### src/rtl/elevator_dispatch.sv
// Collective (SCAN) car scheduler: walks a modelled car floor by floor, times door
// dwell and returns one-cycle clear pulses to the button-latch stage.
module elevator_dispatch #(
  parameter int FLOORS       = 8,
  parameter int TRAVEL_TICKS = 16,
  parameter int DOOR_TICKS   = 32
) (
  input  logic              clk,
  input  logic              reset,
  input  logic [FLOORS-1:0] active_in_levels,
  input  logic [FLOORS-2:0] active_out_up_levels,
  input  logic [FLOORS-1:1] active_out_down_levels,
  output logic [FLOORS-1:0] inactivate_in_levels,
  output logic [FLOORS-2:0] inactivate_out_up_levels,
  output logic [FLOORS-1:1] inactivate_out_down_levels,
  output logic [3:0]        buttons_blocked,
  output logic [3:0]        current_floor,
  output logic [1:0]        direction,
  output logic              door_open,
  output logic              moving,
  output logic [1:0]        state_dbg
);

  localparam logic [1:0] DIR_NONE = 2'b00;
  localparam logic [1:0] DIR_UP   = 2'b01;
  localparam logic [1:0] DIR_DOWN = 2'b10;
  localparam int TW = $clog2(TRAVEL_TICKS + 1);
  localparam int DW = $clog2(DOOR_TICKS + 1);
  localparam logic [TW-1:0] TRAVEL_LOAD = TW'(TRAVEL_TICKS - 1);
  localparam logic [DW-1:0] DOOR_LOAD   = DW'(DOOR_TICKS);
  localparam logic [3:0]    TOP_FLOOR   = 4'(FLOORS - 1);

  typedef enum logic [1:0] {IDLE = 2'd0, MOVE = 2'd1, DOOR = 2'd2} state_t;

  state_t          state;
  logic [TW-1:0]   travel_cnt;
  logic [DW-1:0]   door_cnt;
  logic            arrived;

  assign state_dbg = state;

  // Hall vectors widened to full floor range so every floor indexes uniformly.
  logic [FLOORS-1:0] up_full, dn_full, any_req, here_mask;
  logic [FLOORS-1:0] prev_up, prev_dn;
  logic [FLOORS-1:0] clr_in, clr_up, clr_dn;
  logic [FLOORS-1:0] ent_up, ent_dn, dwl_up, dwl_dn, rev_up, rev_dn;
  logic              above, below, here_in, here_up, here_dn, here;
  logic              stop_here, ahead, behind, new_here;
  logic [1:0]        entry_dir, rev_dir;

  // Clear pulses are a one-cycle strobe per latched bit; a bit pulsed last cycle
  // is masked so the upstream edge detector never sees two back-to-back pulses.
  always_comb begin
    up_full = '0;
    dn_full = '0;
    prev_up = '0;
    prev_dn = '0;
    up_full[FLOORS-2:0] = active_out_up_levels;
    dn_full[FLOORS-1:1] = active_out_down_levels;
    prev_up[FLOORS-2:0] = inactivate_out_up_levels;
    prev_dn[FLOORS-1:1] = inactivate_out_down_levels;
    any_req = active_in_levels | up_full | dn_full;
    above = 1'b0;
    below = 1'b0;
    for (int i = 0; i < FLOORS; i++) begin
      if (i > int'(current_floor)) above = above | any_req[i];
      if (i < int'(current_floor)) below = below | any_req[i];
    end
    here_mask = FLOORS'(1) << current_floor;
    here_in   = |(here_mask & active_in_levels);
    here_up   = |(here_mask & up_full);
    here_dn   = |(here_mask & dn_full);
    here      = here_in | here_up | here_dn;
    clr_in    = here_mask & active_in_levels & ~inactivate_in_levels;
    clr_up    = here_mask & up_full & ~prev_up;
    clr_dn    = here_mask & dn_full & ~prev_dn;

    case (direction)
      DIR_UP:   entry_dir = (here_up | above) ? DIR_UP : DIR_DOWN;
      DIR_DOWN: entry_dir = (here_dn | below) ? DIR_DOWN : DIR_UP;
      default:  entry_dir = DIR_NONE;
    endcase
    case (direction)
      DIR_UP:   rev_dir = DIR_DOWN;
      DIR_DOWN: rev_dir = DIR_UP;
      default:  rev_dir = DIR_NONE;
    endcase

    ent_up = (entry_dir != DIR_DOWN) ? clr_up : '0;
    ent_dn = (entry_dir != DIR_UP)   ? clr_dn : '0;
    dwl_up = (direction != DIR_DOWN) ? clr_up : '0;
    dwl_dn = (direction != DIR_UP)   ? clr_dn : '0;
    rev_up = (rev_dir != DIR_DOWN)   ? clr_up : '0;
    rev_dn = (rev_dir != DIR_UP)     ? clr_dn : '0;
    new_here = (|clr_in) | (|dwl_up) | (|dwl_dn);

    // Stopping when nothing lies beyond also covers opposite-direction hall
    // calls at the last useful floor and requests vanishing mid-travel.
    if (direction == DIR_UP) begin
      stop_here = here_in | here_up | ~above | (current_floor == TOP_FLOOR);
      ahead     = above;
      behind    = below;
    end else if (direction == DIR_DOWN) begin
      stop_here = here_in | here_dn | ~below | (current_floor == 4'd0);
      ahead     = below;
      behind    = above;
    end else begin
      stop_here = 1'b1;
      ahead     = 1'b0;
      behind    = 1'b0;
    end
  end

  always_ff @(posedge clk or negedge reset) begin
    if (!reset) begin
      state                      <= IDLE;
      current_floor              <= 4'd0;
      direction                  <= DIR_NONE;
      door_open                  <= 1'b0;
      moving                     <= 1'b0;
      buttons_blocked            <= 4'h0;
      inactivate_in_levels       <= '0;
      inactivate_out_up_levels   <= '0;
      inactivate_out_down_levels <= '0;
      travel_cnt                 <= '0;
      door_cnt                   <= '0;
      arrived                    <= 1'b0;
    end else begin
      inactivate_in_levels       <= '0;
      inactivate_out_up_levels   <= '0;
      inactivate_out_down_levels <= '0;
      case (state)
        IDLE: begin
          if (here) begin
            state                      <= DOOR;
            door_open                  <= 1'b1;
            door_cnt                   <= DOOR_LOAD;
            buttons_blocked            <= current_floor;
            inactivate_in_levels       <= clr_in;
            inactivate_out_up_levels   <= ent_up[FLOORS-2:0];
            inactivate_out_down_levels <= ent_dn[FLOORS-1:1];
          end else if (above | below) begin
            state           <= MOVE;
            moving          <= 1'b1;
            buttons_blocked <= 4'hF;
            travel_cnt      <= TRAVEL_LOAD;
            arrived         <= 1'b0;
            direction       <= above ? DIR_UP : DIR_DOWN;
          end
        end

        MOVE: begin
          if (arrived) begin
            arrived <= 1'b0;
            if (stop_here) begin
              state                      <= DOOR;
              moving                     <= 1'b0;
              door_open                  <= 1'b1;
              door_cnt                   <= DOOR_LOAD;
              buttons_blocked            <= current_floor;
              direction                  <= entry_dir;
              inactivate_in_levels       <= clr_in;
              inactivate_out_up_levels   <= ent_up[FLOORS-2:0];
              inactivate_out_down_levels <= ent_dn[FLOORS-1:1];
            end else begin
              // The decision cycle doubles as the first tick of the next hop.
              travel_cnt <= travel_cnt - 1'b1;
            end
          end else if (travel_cnt == '0) begin
            current_floor <= (direction == DIR_DOWN) ? current_floor - 4'd1
                                                     : current_floor + 4'd1;
            travel_cnt    <= TRAVEL_LOAD;
            arrived       <= 1'b1;
          end else begin
            travel_cnt <= travel_cnt - 1'b1;
          end
        end

        DOOR: begin
          if (new_here) begin
            door_cnt                   <= DOOR_LOAD;
            inactivate_in_levels       <= clr_in;
            inactivate_out_up_levels   <= dwl_up[FLOORS-2:0];
            inactivate_out_down_levels <= dwl_dn[FLOORS-1:1];
          end else if (door_cnt == DW'(1)) begin
            if (ahead | behind) begin
              state           <= MOVE;
              door_open       <= 1'b0;
              moving          <= 1'b1;
              buttons_blocked <= 4'hF;
              travel_cnt      <= TRAVEL_LOAD;
              arrived         <= 1'b0;
              if (!ahead) direction <= rev_dir;
            end else if (here && direction != DIR_NONE) begin
              // Pending opposite call at this floor: reopen serving the other way.
              direction                  <= rev_dir;
              door_cnt                   <= DOOR_LOAD;
              inactivate_in_levels       <= clr_in;
              inactivate_out_up_levels   <= rev_up[FLOORS-2:0];
              inactivate_out_down_levels <= rev_dn[FLOORS-1:1];
            end else begin
              state     <= IDLE;
              door_open <= 1'b0;
              direction <= DIR_NONE;
            end
          end else begin
            door_cnt <= door_cnt - 1'b1;
          end
        end

        default: state <= IDLE;
      endcase
    end
  end

endmodule
### config.mk
export PLATFORM = asap7
export DESIGN_NAME = elevator_dispatch
export DESIGN_NICKNAME = d
export VERILOG_FILES = /design/src/rtl/elevator_dispatch.sv
export SDC_FILE = /design/constraint.sdc
export NUM_CORES = 1
export LEC_CHECK = 0
export ABC_AREA = 1
export BUFFER_PORTS_ARGS = -buffer_cell BUFx2_ASAP7_75t_R
export CELL_PAD_IN_SITES_DETAIL_PLACEMENT = 1
export CELL_PAD_IN_SITES_GLOBAL_PLACEMENT = 1
export CORE_UTILIZATION = 42
export CORNER = BC
export CTS_CLUSTER_SIZE = 25
export DETAILED_ROUTE_END_ITERATION = 10
export PLACE_DENSITY = 0.84
export SYNTH_ARGS = -nofsm -noshare
export SYNTH_HDL_FRONTEND = slang
export SYNTH_SLANG_ARGS = --single-unit
### constraint.sdc
# times in ps, capacitances in fF
create_clock -name clk -period 260 [get_ports clk]
set_input_delay 26 -clock clk [delete_from_list [all_inputs] [get_ports clk]]
set_output_delay 26 -clock clk [all_outputs]
set_load 5 [all_outputs]
Word-level counts from Yosys, hierarchy flattened

Cells that the tools add are included.

Logic and storage cells: 244
Input bits: 24
Memory bits (writable): 0
Memory bits (read-only): 0
Memories: 0
Bits in latches: 0
Output and inout bits: 36
Register bits: 48

Bitwise gates (word level): 40
Shift-type cells: 1
$add $sub $neg: 4
Equal/unequal tests: 26
Multiply operators: 0
Reduce and logical (&&, ||, !) cells: 21
Divide/modulo/power cells: 0
Order comparisons: 15
Muxes and demuxes: 125

Operator list:

| kind                                                         | count |
|---|---|
| two-way mux 7 bit                                            | 16 |
| two-way mux 8 bit                                            | 11 |
| OR reduction 8 bit                                           | 6 |
| two-way mux 1 bit                                            | 42 |
| two-way mux 6 bit                                            | 7 |
| one-hot mux 7 bit (3 select lines)                           | 2 |
| bitwise AND 8 bit                                            | 5 |
| two-way mux 2 bit                                            | 20 |
| two-way mux 5 bit                                            | 8 |
| two-way mux 4 bit                                            | 8 |
| bitwise OR 1 bit                                             | 26 |
| one-hot mux 8 bit (3 select lines)                           | 1 |
| != test 2 bit, second input constant                         | 11 |
| AND reduction 7 bit                                          | 3 |
| one-hot mux 6 bit (3 select lines)                           | 1 |
| AND reduction 6 bit                                          | 3 |
| greater-than comparator 3 x 4 -> 1 bit, first input constant | 4 |
| < comparator 3 x 4 -> 1 bit, first input constant            | 4 |
| inverter 8 bit                                               | 2 |
| AND reduction 8 bit                                          | 2 |
| one-hot mux 5 bit (3 select lines)                           | 1 |
| != test 3 bit, second input constant                         | 4 |
| one-hot mux 2 bit (3 select lines)                           | 2 |
| one-hot mux 4 bit (3 select lines)                           | 1 |
| other kinds (29)                                             | 42 |

Longest topological paths before layout

Gate-level depths: netlist of run 1.

Depth in word-level cells: 25
Gate-level depth with buffers: 17
Mapped depth without buffers: 16

Least setup slack after synthesis of run 1

Ideal clock, no wire load.

Kind: register to register
From: register current_floor[2]
To: register travel_cnt[1]
Required time: 245.0 ps
Library setup time: 15.0 ps
Period minus slack after synthesis: 306.2 ps
Arrival time: 291.3 ps
Path buffers: 0
Path slack: -46.2 ps
Cell stages (with the launch flop): 14
Cell sequence: DFFASRHQNx1 -> INVx4 -> NAND2x2 -> NOR3x1 -> NOR2x1 -> NAND2x1 -> NOR2x1 -> NAND2x2 -> NOR2x1 -> NAND3x1 -> OAI21x1 -> NOR3x1 -> OAI21x1 -> NAND2x2

Longest elaborated chain between the ends: 23
Elaborated cells between the ends (all ways): 85
Those cells by class: order compare (15); eq/ne (6); shift (1); mux (23); bitwise (32); reduce/logical (8)

RTL lines:

| item                                   | RTL line | text |
|---|---|---|
| from (decl)                            | 17       | `output logic [3:0] current_floor,` |
| from (signal assigned)                 | 170      | `current_floor <= (direction == DIR_DOWN) ? current_floor - 4'd1` |
| < comparator 1 x 4 -> 1 bit            | 67       | `if (i < int'(current_floor)) below = below \| any_req[i];` |
| two-way mux 1 bit                      | 67       |  |
| bitwise OR 1 bit                       | 67       |  |
| two-way mux 1 bit                      | 67       |  |
| bitwise OR 1 bit                       | 67       |  |
| two-way mux 1 bit                      | 67       |  |
| bitwise OR 1 bit                       | 67       |  |
| two-way mux 1 bit                      | 67       |  |
| [6 not listed]                         | -        |  |
| bitwise OR 1 bit                       | 67       |  |
| two-way mux 1 bit                      | 67       |  |
| inverter 1 bit                         | 104      | `stop_here = here_in \| here_dn \| ~below \| (current_floor == 4'd0);` |
| bitwise OR 1 bit (2 in series)         | 104      |  |
| two-way mux 1 bit                      | 103      | `end else if (direction == DIR_DOWN) begin` |
| two-way mux 1 bit                      | 99       | `if (direction == DIR_UP) begin` |
| != test 3 bit (no source line)         | -        |  |
| AND reduction 7 bit (no source line) * | -        |  |
| to (signal assigned)                   | 167      | `travel_cnt <= travel_cnt - 1'b1;` |
| to (signal assigned)                   | 175      | `travel_cnt <= travel_cnt - 1'b1;` |
| to (decl)                              | 36       | `logic [TW-1:0] travel_cnt;` |

Every way passes the cells marked *; elsewhere a longest branch is shown, timed or not.
A chain may end at the register's enable or synchronous reset.

Worst setup path in the final report of run 1

From: register current_floor[3]
To: register travel_cnt[3]

Same word-level chain as after synthesis.

==> impl_results.md, run 1 <==
- Final WS setup: -39.7 ps
- Synth warn: 1
- FMAX: 3.34 GHz
- GR Overflow Total: 0
- WL/cell: 1.99 µm
- Post-synthesis register bit count: 48
- Crit-path most repeated cell: NAND2x2
- R2r endpoint: travel_cnt[3]$_DFFE_PN0P_
- Overall Power: 2310 µW
- Worst path cell trace: BUFx3 -> NAND2x2 -> BUFx12f -> NOR3x1 -> NOR2x1 -> NAND2x1 -> NOR2x2 -> NAND2x2 -> OAI21x1 -> INVx1 -> NAND2x1 -> AOI21x1 -> NOR3x1 -> OAI21x1 -> NAND2x2
- Tightest Pin Transition: 174 ps
- Worst Path Required: 292 ps
- Initial Util: 0.428
- P&R area growth vs syn: 32.9%
- Area taken by multi-input logic gates: roughly 36 µm²
- Min Tclk post-route: 300 ps
- Num ports: 60
- Final core occ: 0.568
- Syn avg cell area: 0.123 µm²
- Register area: 18.2 µm²
- Clock slew at reported path FFs: 23 ps
- Failing checks: negative setup slack
- XOR/XNOR share of the synthesized area: 0.00827
- Routed WL: 1.51 mm
- Cts hold-fix bufs: 0
- WP data arrival: 331 ps
- CTS root buffer: BUFx4
- Final period utilization: 1.15
- Final setup viols: 44
- Post-synthesis compound-gate area fraction: 0.203
- Share of post-route cells with drive strength above 1: 0.371
- Maxcap violations: 0
- Reg2Reg Setup Slack: -40 ps
- Worst hold slack: 3.32 ps
- Placed cell areas: 74.0 µm²
- Worst hold path depth: 3
- Drc violations: 0
- ANT cells: 0
- Fin nets: 695
- CTS buffer count: 5
- Vias: 4667
- Largest family of logic cells by synthesized area: simple AND/OR/NAND/NOR gates
- Vias/cell: 6.16
- GRT Util Overall: 0.0971
- Die Span Y: 13.8 µm
- DRT iter0 DRCs: 50
- Pin count of the biggest net entering global routing: a little under 50
- Final GP Congestion: 0.584
- Worst hold path type: in2reg
- Crit path capture: travel_cnt[3]$_DFFE_PN0P_
- Crit path launch: current_floor[3]$_DFFE_PN0P_
- Clk Latency, worst-skew pair: roughly 47 ps
- Unrepaired setup endpoints after global routing: yes
- Post-Syn Area: 58.2 µm²
- Final slew viol count: 0
- Hold Vio Cnt, Final: 0
- Netlist cell types: 34
- Htree depth: 2
- Total die area: 190 µm²
- CTS tree: done
- Detailed placer's ending HPWL: 1.21 mm
- Global-route wire length before repair: 2.35 mm
- VDD IR-drop max: 6.93 mV
- Worst-case clock buffer depth: 2
- Slowest CP cell: DFFASRHQNx1
- Syn Inst Count: 474
- Clk sinks: 48
- Die extent in x: 13.8 µm
- Worst slew margin: 0.455
- DRT antenna net count: 0
- Simple-Gate Fraction of Synth Area: 0.384
- Cell row count: 43
- Area share of fa/ha/maj cells after synthesis: 0
- Pre-CTS WS: -43.2 ps
- Critical R2R Launch: current_floor[3]$_DFFE_PN0P_
- Fill cell count: 1049
- Number of global-route vias before repair: roughly 4600
- CP Launch Type: flip-flop
- CP max stage delay: 49 ps
- Power Density: ~30000 nW/µm²
- Buffers on Ports: between 50 and 60
- Crit. End Element: flip-flop
- Leak: 0.0476 µW
- Drt pass-1 iters: 3
- Finished Cell Area: just under 80 µm²
- R2R cell count: 15
- Status: finished, violations left
- Clock Skew: 4.82 ps
- Register area share after synthesis: 0.313
- WS Path Type: reg2reg
- Critical-path maximum fanout: 14
- Placeable core area: 136 µm²
==> worst max-delay path, delay by kind of cell, from the launching register on <==
kind | cells | cell delay, ps
buf+inv | 3 | 47
simple gates | 9 | 129
compound gates | 3 | 51
flops | 1 | 49
==> sequential cells by signal, indices dropped and copies added (netlist names) <==
name / cells
inactivate_in_levels: 8
travel_cnt: 5
door_cnt: 6
current_floor: 4
door_open: 1
arrived: 1
buttons_blocked: 4
direction: 2
state_dbg: 2
inactivate_out_down_levels: 7
moving: 1
inactivate_out_up_levels: 7
==> layout make-up <==
class,instances,share of cell area
well taps,86,0.0324
clock buffers,6,0.00886
multi-input cells,325,0.470
tie cells,48,0.0272
repair buffers,148,0.165
flip-flops and latches,48,0.235
inverters,95,0.0588
clock inverters,2,0.00226
==> logic make-up (layout without fill, tap and decap cells) <==
kind of cell    count (synthesis)  count (layout)
other cells                     1              48
compound gates                107             107
xor+xnor                        3               3
flops                          48              48
buf+inv                       101             251
simple gates                  214             215
==> metrics by stage <==
| step | setup TNS (ps) | instances |
|---|---|---|
| 6_report | -1534 | 758 |
| 5_1_grt | -1947 | 758 |
| 4_1_cts | -1264 | 755 |
| 3_5_place_dp | -1518 | 740 |
| 3_3_place_gp | -1297 | 740 |
| 2_1_floorplan | -1312 | 521 |
==> synth_stat cells <==
cell type    number  area [µm²]
AND2x2           17        1.49
AND3x1           13        1.14
AND5x1            1       0.117
AO21x1           22        1.92
AO32x1            1       0.117
AOI21x1          27        3.15
AOI22x1           2       0.292
BUFx12f           1       0.262
BUFx2             1      0.0729
BUFx3             1      0.0875
BUFx4f            1       0.117
BUFx6f            2       0.292
DFFASRHQNx1      48        18.2
INVx1            84        3.67
INVx2             7       0.408
INVx4             3       0.262
INVx5             1       0.102
NAND2x1          61        5.34
NAND2x2          14        2.04
NAND3x1          12        1.92
NOR2x1           62        5.42
NOR2x2            5       0.729
NOR3x1           16        2.57
NOR3x2            2       0.583
OA211x2           3       0.350
OA21x2           10        1.02
OA22x2            1       0.146
OAI21x1          40        4.67
OAI22x1           1       0.146
OR2x2             2       0.175
OR3x1             6       0.525
OR4x1             3       0.306
TIEHIx1           1      0.0437
XOR2x2            3       0.481
==> worst min path at each step <==
stage | from | endpoint
after floorplan | reset | arrived$_DFFE_PN0P_
after global placement | door_open$_DFFE_PN0P_ | door_open$_DFFE_PN0P_
after detailed placement | door_open$_DFFE_PN0P_ | door_open$_DFFE_PN0P_
after CTS | active_out_down_levels[5] | inactivate_out_down_levels[5]$_DFF_PN0_
after global routing | active_out_down_levels[5] | inactivate_out_down_levels[5]$_DFF_PN0_
final | active_out_down_levels[5] | inactivate_out_down_levels[5]$_DFF_PN0_
==> power by group <==
part | total (µW) | switching, µW | internal [µW]
logic | 1780 | 1070 | 701
clock network | 168 | 99.1 | 69.0
registers | 367 | 59.2 | 308
total | 2310 | 1230 | 1080
==> cells in the final DEF (no fill, tap or decap), types with 13 or more instances in the layout <==
| master | Yosys | layout |
|---|---|---|
| AND2x2 | 17 | 17 |
| AO21x1 | 22 | 22 |
| AOI21x1 | 27 | 27 |
| BUFx2 | 1 | 59 |
| BUFx3 | 1 | 80 |
| DFFASRHQNx1 | 48 | 48 |
| INVx1 | 84 | 80 |
| NAND2x1 | 61 | 55 |
| NAND2x2 | 14 | 21 |
| NOR2x1 | 62 | 54 |
| NOR2x2 | 5 | 13 |
| OAI21x1 | 40 | 40 |
| TIEHIx1 | 1 | 48 |
==> layer usage <==
| layer | GRT usage | part of all wire | wire, µm | vias to the layer above |
|---|---|---|---|---|
| M3 | 0.223 | 0.55 | 837 | 193 |
| M6 | 0 | 0 | 0 | 0 |
| M5 | 0.0179 | 0.019 | 29 | 0 |
| M7 | 0 | 0 | 0 | - |
| M4 | 0.0226 | 0.067 | 101 | 34 |
| M2 | 0.203 | 0.36 | 540 | 2607 |
| M1 | - | - | - | 1833 |
==> what timing repair did <==
action	CTS	global route
setup endpoints to repair	44	44
pin swaps	37	22
setup buffers	6	3
cloned	1	0
resized for setup	17	3
No activity file was read; power rests on OpenSTA's default activity.
==> run 2, diff against run 1 <==
--- a/config.mk
+++ b/config.mk
@@ -8,12 +8,13 @@
 export ABC_AREA = 1
 export BUFFER_PORTS_ARGS = -buffer_cell BUFx2_ASAP7_75t_R
 export CELL_PAD_IN_SITES_DETAIL_PLACEMENT = 1
-export CELL_PAD_IN_SITES_GLOBAL_PLACEMENT = 1
-export CORE_UTILIZATION = 42
+export CELL_PAD_IN_SITES_GLOBAL_PLACEMENT = 2
+export CORE_UTILIZATION = 34
 export CORNER = BC
 export CTS_CLUSTER_SIZE = 25
 export DETAILED_ROUTE_END_ITERATION = 10
-export PLACE_DENSITY = 0.84
+export PLACE_DENSITY = 0.83
 export SYNTH_ARGS = -nofsm -noshare
 export SYNTH_HDL_FRONTEND = slang
 export SYNTH_SLANG_ARGS = --single-unit
+export TNS_END_PERCENT = 1
==> constraint.sdc (replaced) <==
# times in ps, capacitances in fF
create_clock -name clk -period 260 [get_ports clk]
set_input_delay 13 -clock clk [delete_from_list [all_inputs] [get_ports clk]]
set_output_delay 13 -clock clk [all_outputs]
set_load 5 [all_outputs]
==> impl_results.md, run 2 (synthesis gave the netlist of run 1 again) <==
- Status: finished, violations left
- Failing checks: negative setup slack
- Total negative slack: -1359 ps (+175 ps)
- WS Path Type: reg2reg
- Commonest non-fill, non-tap cell in the layout: BUFx3
- M2 wire length: 556 µm (+3.0%)
- FMAX: 3.37 GHz (+1.1%)
- Crit. End Element: flip-flop
- Min Tclk post-route: 297 ps (-3.12 ps)
- Share of post-route cells with drive strength above 1: 0.376 (+0.00538)
- Final period utilization: 1.14 (-0.0120)
- Vias/cell: 6.10 (-0.94%)
- DRT iter0 DRCs: 89 (+78%)
- Hold Vio Cnt, Final: 0 (unchanged)
- R2R cell count: 16 (+1)
- Unrepaired setup endpoints after global routing: yes
- Worst hold path depth: 4 (+1)
- CTS buffer count: 5 (unchanged)
- Drt pass-1 iters: 4 (+1)
- WL/cell: 1.96 µm (-1.7%)
- GRT Util Overall: 0.0845 (-0.0126)
- Vias: 4739 (+1.5%)
- Hold Path Origin: active_out_down_levels[2]
- Crit path launch: current_floor[2]$_DFFE_PN0P_
- Clk sinks: 48 (unchanged)
- Worst hold path type: in2reg
- WP data arrival: 330 ps (about the same)
- Total die area: 227 µm² (+20%)
- Buffers on Ports: 59 (unchanged)
- Final core occ: 0.464 (-0.104)
- Drc violations: 0 (unchanged)
- Final GP Congestion: 0.592 (+1.4%)
- Final slew viol count: 0 (unchanged)
- WHS Endpoint: inactivate_out_down_levels[2]$_DFF_PN0_
- Worst-case clock buffer depth: 2 (unchanged)
- Reg2Reg Setup Slack: -37 ps (+3 ps)
- Die extent in x: 15.1 µm (+9.5%)
- R2r endpoint: buttons_blocked[2]$_DFFE_PN0P_
- P&R area growth vs syn: 34.7%
- Critical-path maximum fanout: 12 (-2)
- Final WS setup: -36.6 ps (+3.12 ps)
- Routed WL: 1.52 mm (+0.80%)
- Overall Power: 2310 µW (+0.15%)
- Psw: 1230 µW (about the same)
- Fin nets: 704 (+1.3%)
- DRT antenna net count: 0 (unchanged)
- GR Overflow Total: 0 (unchanged)
- Die Span Y: 15.1 µm (+9.5%)
- Clock slew at reported path FFs: 23 ps (about the same)
- Global-route wire length before repair: 2.43 mm (+3.4%)
- Leak: 0.0477 µW (+0.35%)
- Power Density: 29500 nW/µm² (-1.2%)
- Int Pwr: 1080 µW (+0.31%)
- Clock Skew: 3.78 ps (-1.05 ps)
- ANT cells: 0 (unchanged)
- Max FFs per register: 8 (unchanged)
- Most frequent cells in the layout: BUFx3 (84), INVx1 (83), BUFx2 (63)
- Routed wl M4: 107 µm (+5.9%)
- Htree depth: 2 (unchanged)
- Placeable core area: 169 µm² (+24%)
- Clk Latency, worst-skew pair: 47 ps (about the same)
- Clock network power share: 0.069 (-0.004)
- Critical R2R Launch: current_floor[2]$_DFFE_PN0P_
- Final setup viols: 44 (unchanged)
- Worst Path Required: 293 ps (+2 ps)
- CP Launch Type: flip-flop
- Worst slew margin: 0.461 (+0.00540)
- CTS tree: done
- Flop pwr share: 0.156 (-0.003)
- Detailed placer's ending HPWL: 1.24 mm (+2.4%)
- Wire length on M3: 819 µm (-2.2%)
- Pin count of the biggest net entering global routing: 49 (unchanged)
- Cell row count: 48 (+12%)
- Largest registers: inactivate_in_levels x8, inactivate_out_down_levels x7, inactivate_out_up_levels x7
- CTS root buffer: BUFx4
- Tightest Pin Transition: 173 ps (-1.73 ps)
- Num ports: 60 (unchanged)
- Number of global-route vias before repair: 4650 (+0.043%)
- Initial Util: 0.345 (-0.0827)
- Most flops, register: inactivate_in_levels
- VDD IR-drop max: 5.71 mV (-18%)
- Maxcap violations: 0 (unchanged)
- Combinational power share: 0.775 (+0.007)
- Switching part of the total power: 0.532 (-0.000767)
## run 2: changes by cell type in the layout (fill, tap and decap cells not counted), sizes merged
cell / before / now
BUF: 154 / 163
INV: 97 / 98
NAND2: 76 / 75
## run 2: worst max-delay path by stage
stage / end / slack [ps] / cells after the start
after floorplan: travel_cnt[1]$_DFFE_PN0P_ / -42 / 13
after global placement: inactivate_in_levels[6]$_DFF_PN0_ / -39 / 17
after detailed placement: inactivate_in_levels[5]$_DFF_PN0_ / -44 / 17
after CTS: travel_cnt[3]$_DFFE_PN0P_ / -33 / 15
after global routing: moving$_DFFE_PN0P_ / -44 / 16
final: buttons_blocked[2]$_DFFE_PN0P_ / -37 / 16
## run 2: power by group through the flow
stage | combinational (µW) | sequential, µW | clock (µW)
after CTS | 1800 | 363 | 164
after global placement | 1690 | 368 | 0
final | 1790 | 362 | 159
after global routing | 1870 | 366 | 172
after detailed placement | 1710 | 369 | 0
after floorplan | 1260 | 363 | 0
## run 2: area by class of cell
| cell class | count | area [µm²] |
|---|---|---|
| Clock inverter | 3 | 0.262 |
| Tie cell | 48 | 2.10 |
| Timing Repair Buffer | 158 | 13.7 |
| Fill cell | 1205 | 90.3 |
| Clock buffer | 5 | 0.510 |
| Inverter | 95 | 4.51 |
| Tap cell | 96 | 2.80 |
| Sequential cell | 48 | 18.2 |
| Multi-Input combinational cell | 324 | 36.3 |
## run 2: metal layers
layer,global-route usage,part of all wire,vias up
M5,0.0174,0.025,0
M3,0.188,0.54,219
M6,0,0,0
M4,0.0202,0.070,41
M1,-,-,1849
M2,0.181,0.37,2630
M7,0,0,-
## run 2: what timing repair did
action                     CTS  global route
setup endpoints to repair   44            44
setup buffers               11             1
hold endpoints to repair     4             0
pin swaps                   27            14
hold buffers                 4             0
resized for setup           25             1
## run 2: worst max-delay path: stages, from the launching register on
cell	delay (ps)
DFFASRHQNx1	45
BUFx6f	18
NAND2x2	14
BUFx12f	19
NOR3x1	19
NOR2x1	12
NAND2x1	11
NOR2x2	14
NAND2x2	14
NOR2x2	11
BUFx6f	14
NOR3x2	8
OAI21x1	22
BUFx3	20
BUFx3	16
OAI21x1	9
OAI21x1	6
## run 2: metrics by stage
step / instances / cell area [µm²] / setup slack [ps] / hold slack [ps]
CTS: 776 / 78.2 / -33.3 / 1.32
global route: 777 / 78.3 / -44.5 / 2.29
floorplan: 521 / 60.3 / -41.8 / -3.90
detailed placement: 753 / 74.4 / -44.2 / 39.1
global placement: 753 / 74.4 / -38.9 / 38.2
finish: 777 / 78.3 / -36.6 / 3.47
==> run 3, diff against run 2 <==
--- a/config.mk
+++ b/config.mk
@@ -5,7 +5,6 @@
 export SDC_FILE = /design/constraint.sdc
 export NUM_CORES = 1
 export LEC_CHECK = 0
-export ABC_AREA = 1
 export BUFFER_PORTS_ARGS = -buffer_cell BUFx2_ASAP7_75t_R
 export CELL_PAD_IN_SITES_DETAIL_PLACEMENT = 1
 export CELL_PAD_IN_SITES_GLOBAL_PLACEMENT = 2
@@ -13,6 +12,7 @@
 export CORNER = BC
 export CTS_CLUSTER_SIZE = 25
 export DETAILED_ROUTE_END_ITERATION = 10
+export HOLD_SLACK_MARGIN = 15.0
 export PLACE_DENSITY = 0.83
 export SYNTH_ARGS = -nofsm -noshare
 export SYNTH_HDL_FRONTEND = slang
==> impl_results.md, run 3 <==
- Final setup viols: 44 (unchanged)
- Area share of fa/ha/maj cells after synthesis: 0 (unchanged)
- Syn avg cell area: 0.129 µm² (+5.4%)
- Largest registers: inactivate_in_levels x8, inactivate_out_down_levels x7, inactivate_out_up_levels x7
- Clk sinks: 48 (unchanged)
- DRT iter0 DRCs: 103 (+16%)
- Pre-CTS WS: -70.4 ps (-26.2 ps)
- Status: finished, violations left
- Worst path cell trace: BUFx6f -> AND2x2 -> AO21x1 -> AO33x2 -> OR3x1 -> OR3x2 -> OR3x1 -> OA211x2 -> OA211x2 -> OR4x1 -> OA211x2
- Combinational power share: 0.666 (-0.109)
- Die Span Y: 14.2 µm (-5.6%)
- Clock Skew: 3.75 ps (-0.0234 ps)
- Register area share after synthesis: 0.357 (+0.0443)
- Fill cell count: 1087 (-9.8%)
- Failing checks: negative setup slack
- P&R area growth vs syn: 39.9%
- Clock slew at reported path FFs: 20 ps (-2 ps)
- Min Tclk post-route: 331 ps (+34.1 ps)
- Commonest non-fill, non-tap cell in the layout: BUFx3
- Most frequent cells after synthesis: INVx1 (54), DFFASRHQNx1 (48), AND2x2 (47)
- Switching part of the total power: 0.438 (-0.0948)
- CP bufs+invs: 1 (-4)
- Crit. End Element: flip-flop
- Post-synthesis register bit count: 48 (unchanged)
- Flop pwr share: 0.226 (+0.070)
- Hold Path Origin: active_in_levels[3]
- Top cells by area, synth: DFFASRHQNx1 (36%), AND2x2 (8.1%), AND3x1 (4.8%)
- Hold Vio Cnt, Final: 0 (unchanged)
- GRT Util Overall: 0.0909 (+0.00644)
- Most common cell in the netlist: INVx1
- Post-synthesis compound-gate area fraction: 0.226 (+0.0230)
- Pin count of the biggest net entering global routing: 42 (-14%)
- Drt pass-1 iters: 4 (unchanged)
- CTS tree: done
- Post-synth top flop: DFFASRHQNx1
- VDD IR-drop max: 5.14 mV (-10%)
- FMAX: 3.02 GHz (-10%)
- Placeable core area: 148 µm² (-12%)
- Tightest Pin Transition: 148 ps (-24.9 ps)
- Worst slew margin: 0.538 (+0.0777)
- Critical-path maximum fanout: 5 (-7)
- Initial Util: 0.344 (-0.00127)
- Final period utilization: 1.27 (+0.131)
- Total negative slack: -2558 ps (-1198 ps)
- Reg2Reg Setup Slack: -71 ps (-34 ps)
- Synth warn: 1 (unchanged)
- Top-area cell type share of the netlist area: 0.357 (+0.0443)
- CTS buffer count: 5 (unchanged)
- Overall Power: 1490 µW (-36%)
- WHS Endpoint: inactivate_in_levels[3]$_DFF_PN0_
- Final GP Congestion: 0.571 (-3.5%)
- GR Overflow Total: 0 (unchanged)
- Total die area: 203 µm² (-11%)
- Most frequent cells in the layout: BUFx3 (99), BUFx2 (98), INVx1 (52)
- WS Path Type: reg2reg
- Worst-case clock buffer depth: 2 (unchanged)
- Leak: 0.0463 µW (-3.1%)
- WP data arrival: 371 ps (+41 ps)
- Global-route wire length before repair: 2.31 mm (-5.2%)
- Die extent in x: 14.2 µm (-5.6%)
- Int Pwr: 839 µW (-22%)
- R2r endpoint: travel_cnt[3]$_DFFE_PN0P_
- Routed WL: 1.49 mm (-2.4%)
- Final slew viol count: 0 (unchanged)
- Fin nets: 654 (-7.1%)
- Fraction of registers with async set/reset: 1.00 (unchanged)
- Worst hold path depth: 5 (+1)
- Unrepaired setup endpoints after global routing: yes
- Critical R2R Launch: current_floor[1]$_DFFE_PN0P_
- Cell row count: 45 (-6.3%)
- Final WS setup: -70.7 ps (-34.1 ps)
- Clk Latency, worst-skew pair: 45 ps (-2 ps)
- Vias/cell: 6.62 (+8.6%)
- CP max stage delay: 56 ps (+11 ps)
- Netlist cell types: 47 (+38%)
- Psw: 653 µW (-47%)
- Vias: 4776 (+0.78%)
- WL/cell: 2.06 µm (+5.2%)
- Drc violations: 0 (unchanged)
- Worst Path Required: 300 ps (+7 ps)
- Most flops, register: inactivate_in_levels
- DRT antenna net count: 0 (unchanged)
- Maxcap violations: 0 (unchanged)
- Buffers on Ports: 59 (unchanged)
- Number of global-route vias before repair: 4713 (+1.4%)
- XOR/XNOR share of the synthesized area: 0.0189 (+0.0106)
- Htree depth: 2 (unchanged)
- Max FFs per register: 8 (unchanged)
- Crit-path most repeated cell: OA211x2
- Share of post-route cells with drive strength above 1: 0.521 (+0.145)
- CP Launch Type: flip-flop
- Worst hold path type: in2reg
- Levels on crit path: 11 (-5)
- ANT cells: 0 (unchanged)
- Clock network power share: 0.108 (+0.039)
- Detailed placer's ending HPWL: 1.16 mm (-6.4%)
- Simple-Gate Fraction of Synth Area: 0.308 (-0.0761)
- Slowest CP cell: DFFASRHQNx1
- Post-Syn Area: 50.9 µm² (-12%)
- Syn Inst Count: 394 (-17%)
- Power Density: 20900 nW/µm² (-29%)
- CTS root buffer: BUFx4
- Delay-heaviest family, CP: compound AO/OA/AOI/OAI gates
- R2R cell count: 11 (-5)
- Num ports: 60 (unchanged)
- Synth area leader: DFFASRHQNx1
- Largest family of logic cells by synthesized area: simple AND/OR/NAND/NOR gates
[run 3: cell types whose count changed in the layout (fill, tap and decap cells not counted), moves of 22 or more]
cell,delta
AND2x2,+30
BUFx2,+35
INVx1,-31
NAND2x1,-35
NAND2x2,-22
NOR2x1,-48
OAI21x1,-31
[run 3: logic make-up (layout without fill, tap and decap cells)]
kind of cell,after synthesis,after routing
buf+inv,75,265
other cells,1,48
xor+xnor,6,6
flops,48,48
simple gates,168,168
compound gates,96,96
[run 3: worst min-delay path, stage by stage]
cell	delay [ps]
BUFx2	12
BUFx2	13
BUFx3	13
BUFx2	13
AND4x1	10
[run 3: power by group through the flow]
stage	Sequential [µW]	Clock (µW)	Combinational, µW
2_1_floorplan	337	0	717
3_3_place_gp	343	0	963
3_5_place_dp	345	0	976
4_1_cts	338	165	995
5_1_grt	342	172	1040
6_report	337	161	994
[run 3: layout make-up]
type / count / area [µm²] / share of cell area
repair buffers: 201 / 16.5 / 0.232
tie cells: 48 / 2.10 / 0.0295
multi-input cells: 270 / 28.4 / 0.399
flip-flops and latches: 48 / 18.2 / 0.255
clock buffers: 8 / 0.831 / 0.0117
inverters: 56 / 2.54 / 0.0356
well taps: 90 / 2.62 / 0.0368
[run 3: layer usage]
metal	GRT usage	routed length [µm]	vias up
M6	0	0	0
M2	0.194	544	2677
M7	0	0	-
M1	-	-	1812
M5	0.0169	33	0
M4	0.0222	119	37
M3	0.205	788	250
[run 3: repair_timing]
action / 4_1_cts / 5_1_grt
endpoints found under the hold margin: 69 / 0
setup buffers: 3 / 1
hold buffers: 37 / 0
setup endpoints to repair: 44 / 44
pin swaps: 11 / 10
gates resized for setup: 4 / 2
[run 3: stage by stage]
stage | util | std cells | hold WS (ps) | area [µm²]
global placement | 0.454 | 672 | 30.0 | 67.3
finish | 0.481 | 721 | 16.1 | 71.3
global route | 0.481 | 721 | 15.7 | 71.3
CTS | 0.480 | 720 | 15.5 | 71.1
detailed placement | 0.454 | 672 | 31.0 | 67.3
floorplan | - | 441 | -3.90 | 53.2
[run 3: worst max path at each step]
stage	slack [ps]	from	end
3_3_place_gp	-67	current_floor[2]$_DFFE_PN0P_	inactivate_out_up_levels[4]$_DFF_PN0_
2_1_floorplan	-63	current_floor[1]$_DFFE_PN0P_	travel_cnt[1]$_DFFE_PN0P_
3_5_place_dp	-70	current_floor[1]$_DFFE_PN0P_	travel_cnt[1]$_DFFE_PN0P_
6_report	-71	current_floor[1]$_DFFE_PN0P_	travel_cnt[3]$_DFFE_PN0P_
4_1_cts	-71	current_floor[1]$_DFFE_PN0P_	travel_cnt[3]$_DFFE_PN0P_
5_1_grt	-78	current_floor[2]$_DFFE_PN0P_	travel_cnt[1]$_DFFE_PN0P_
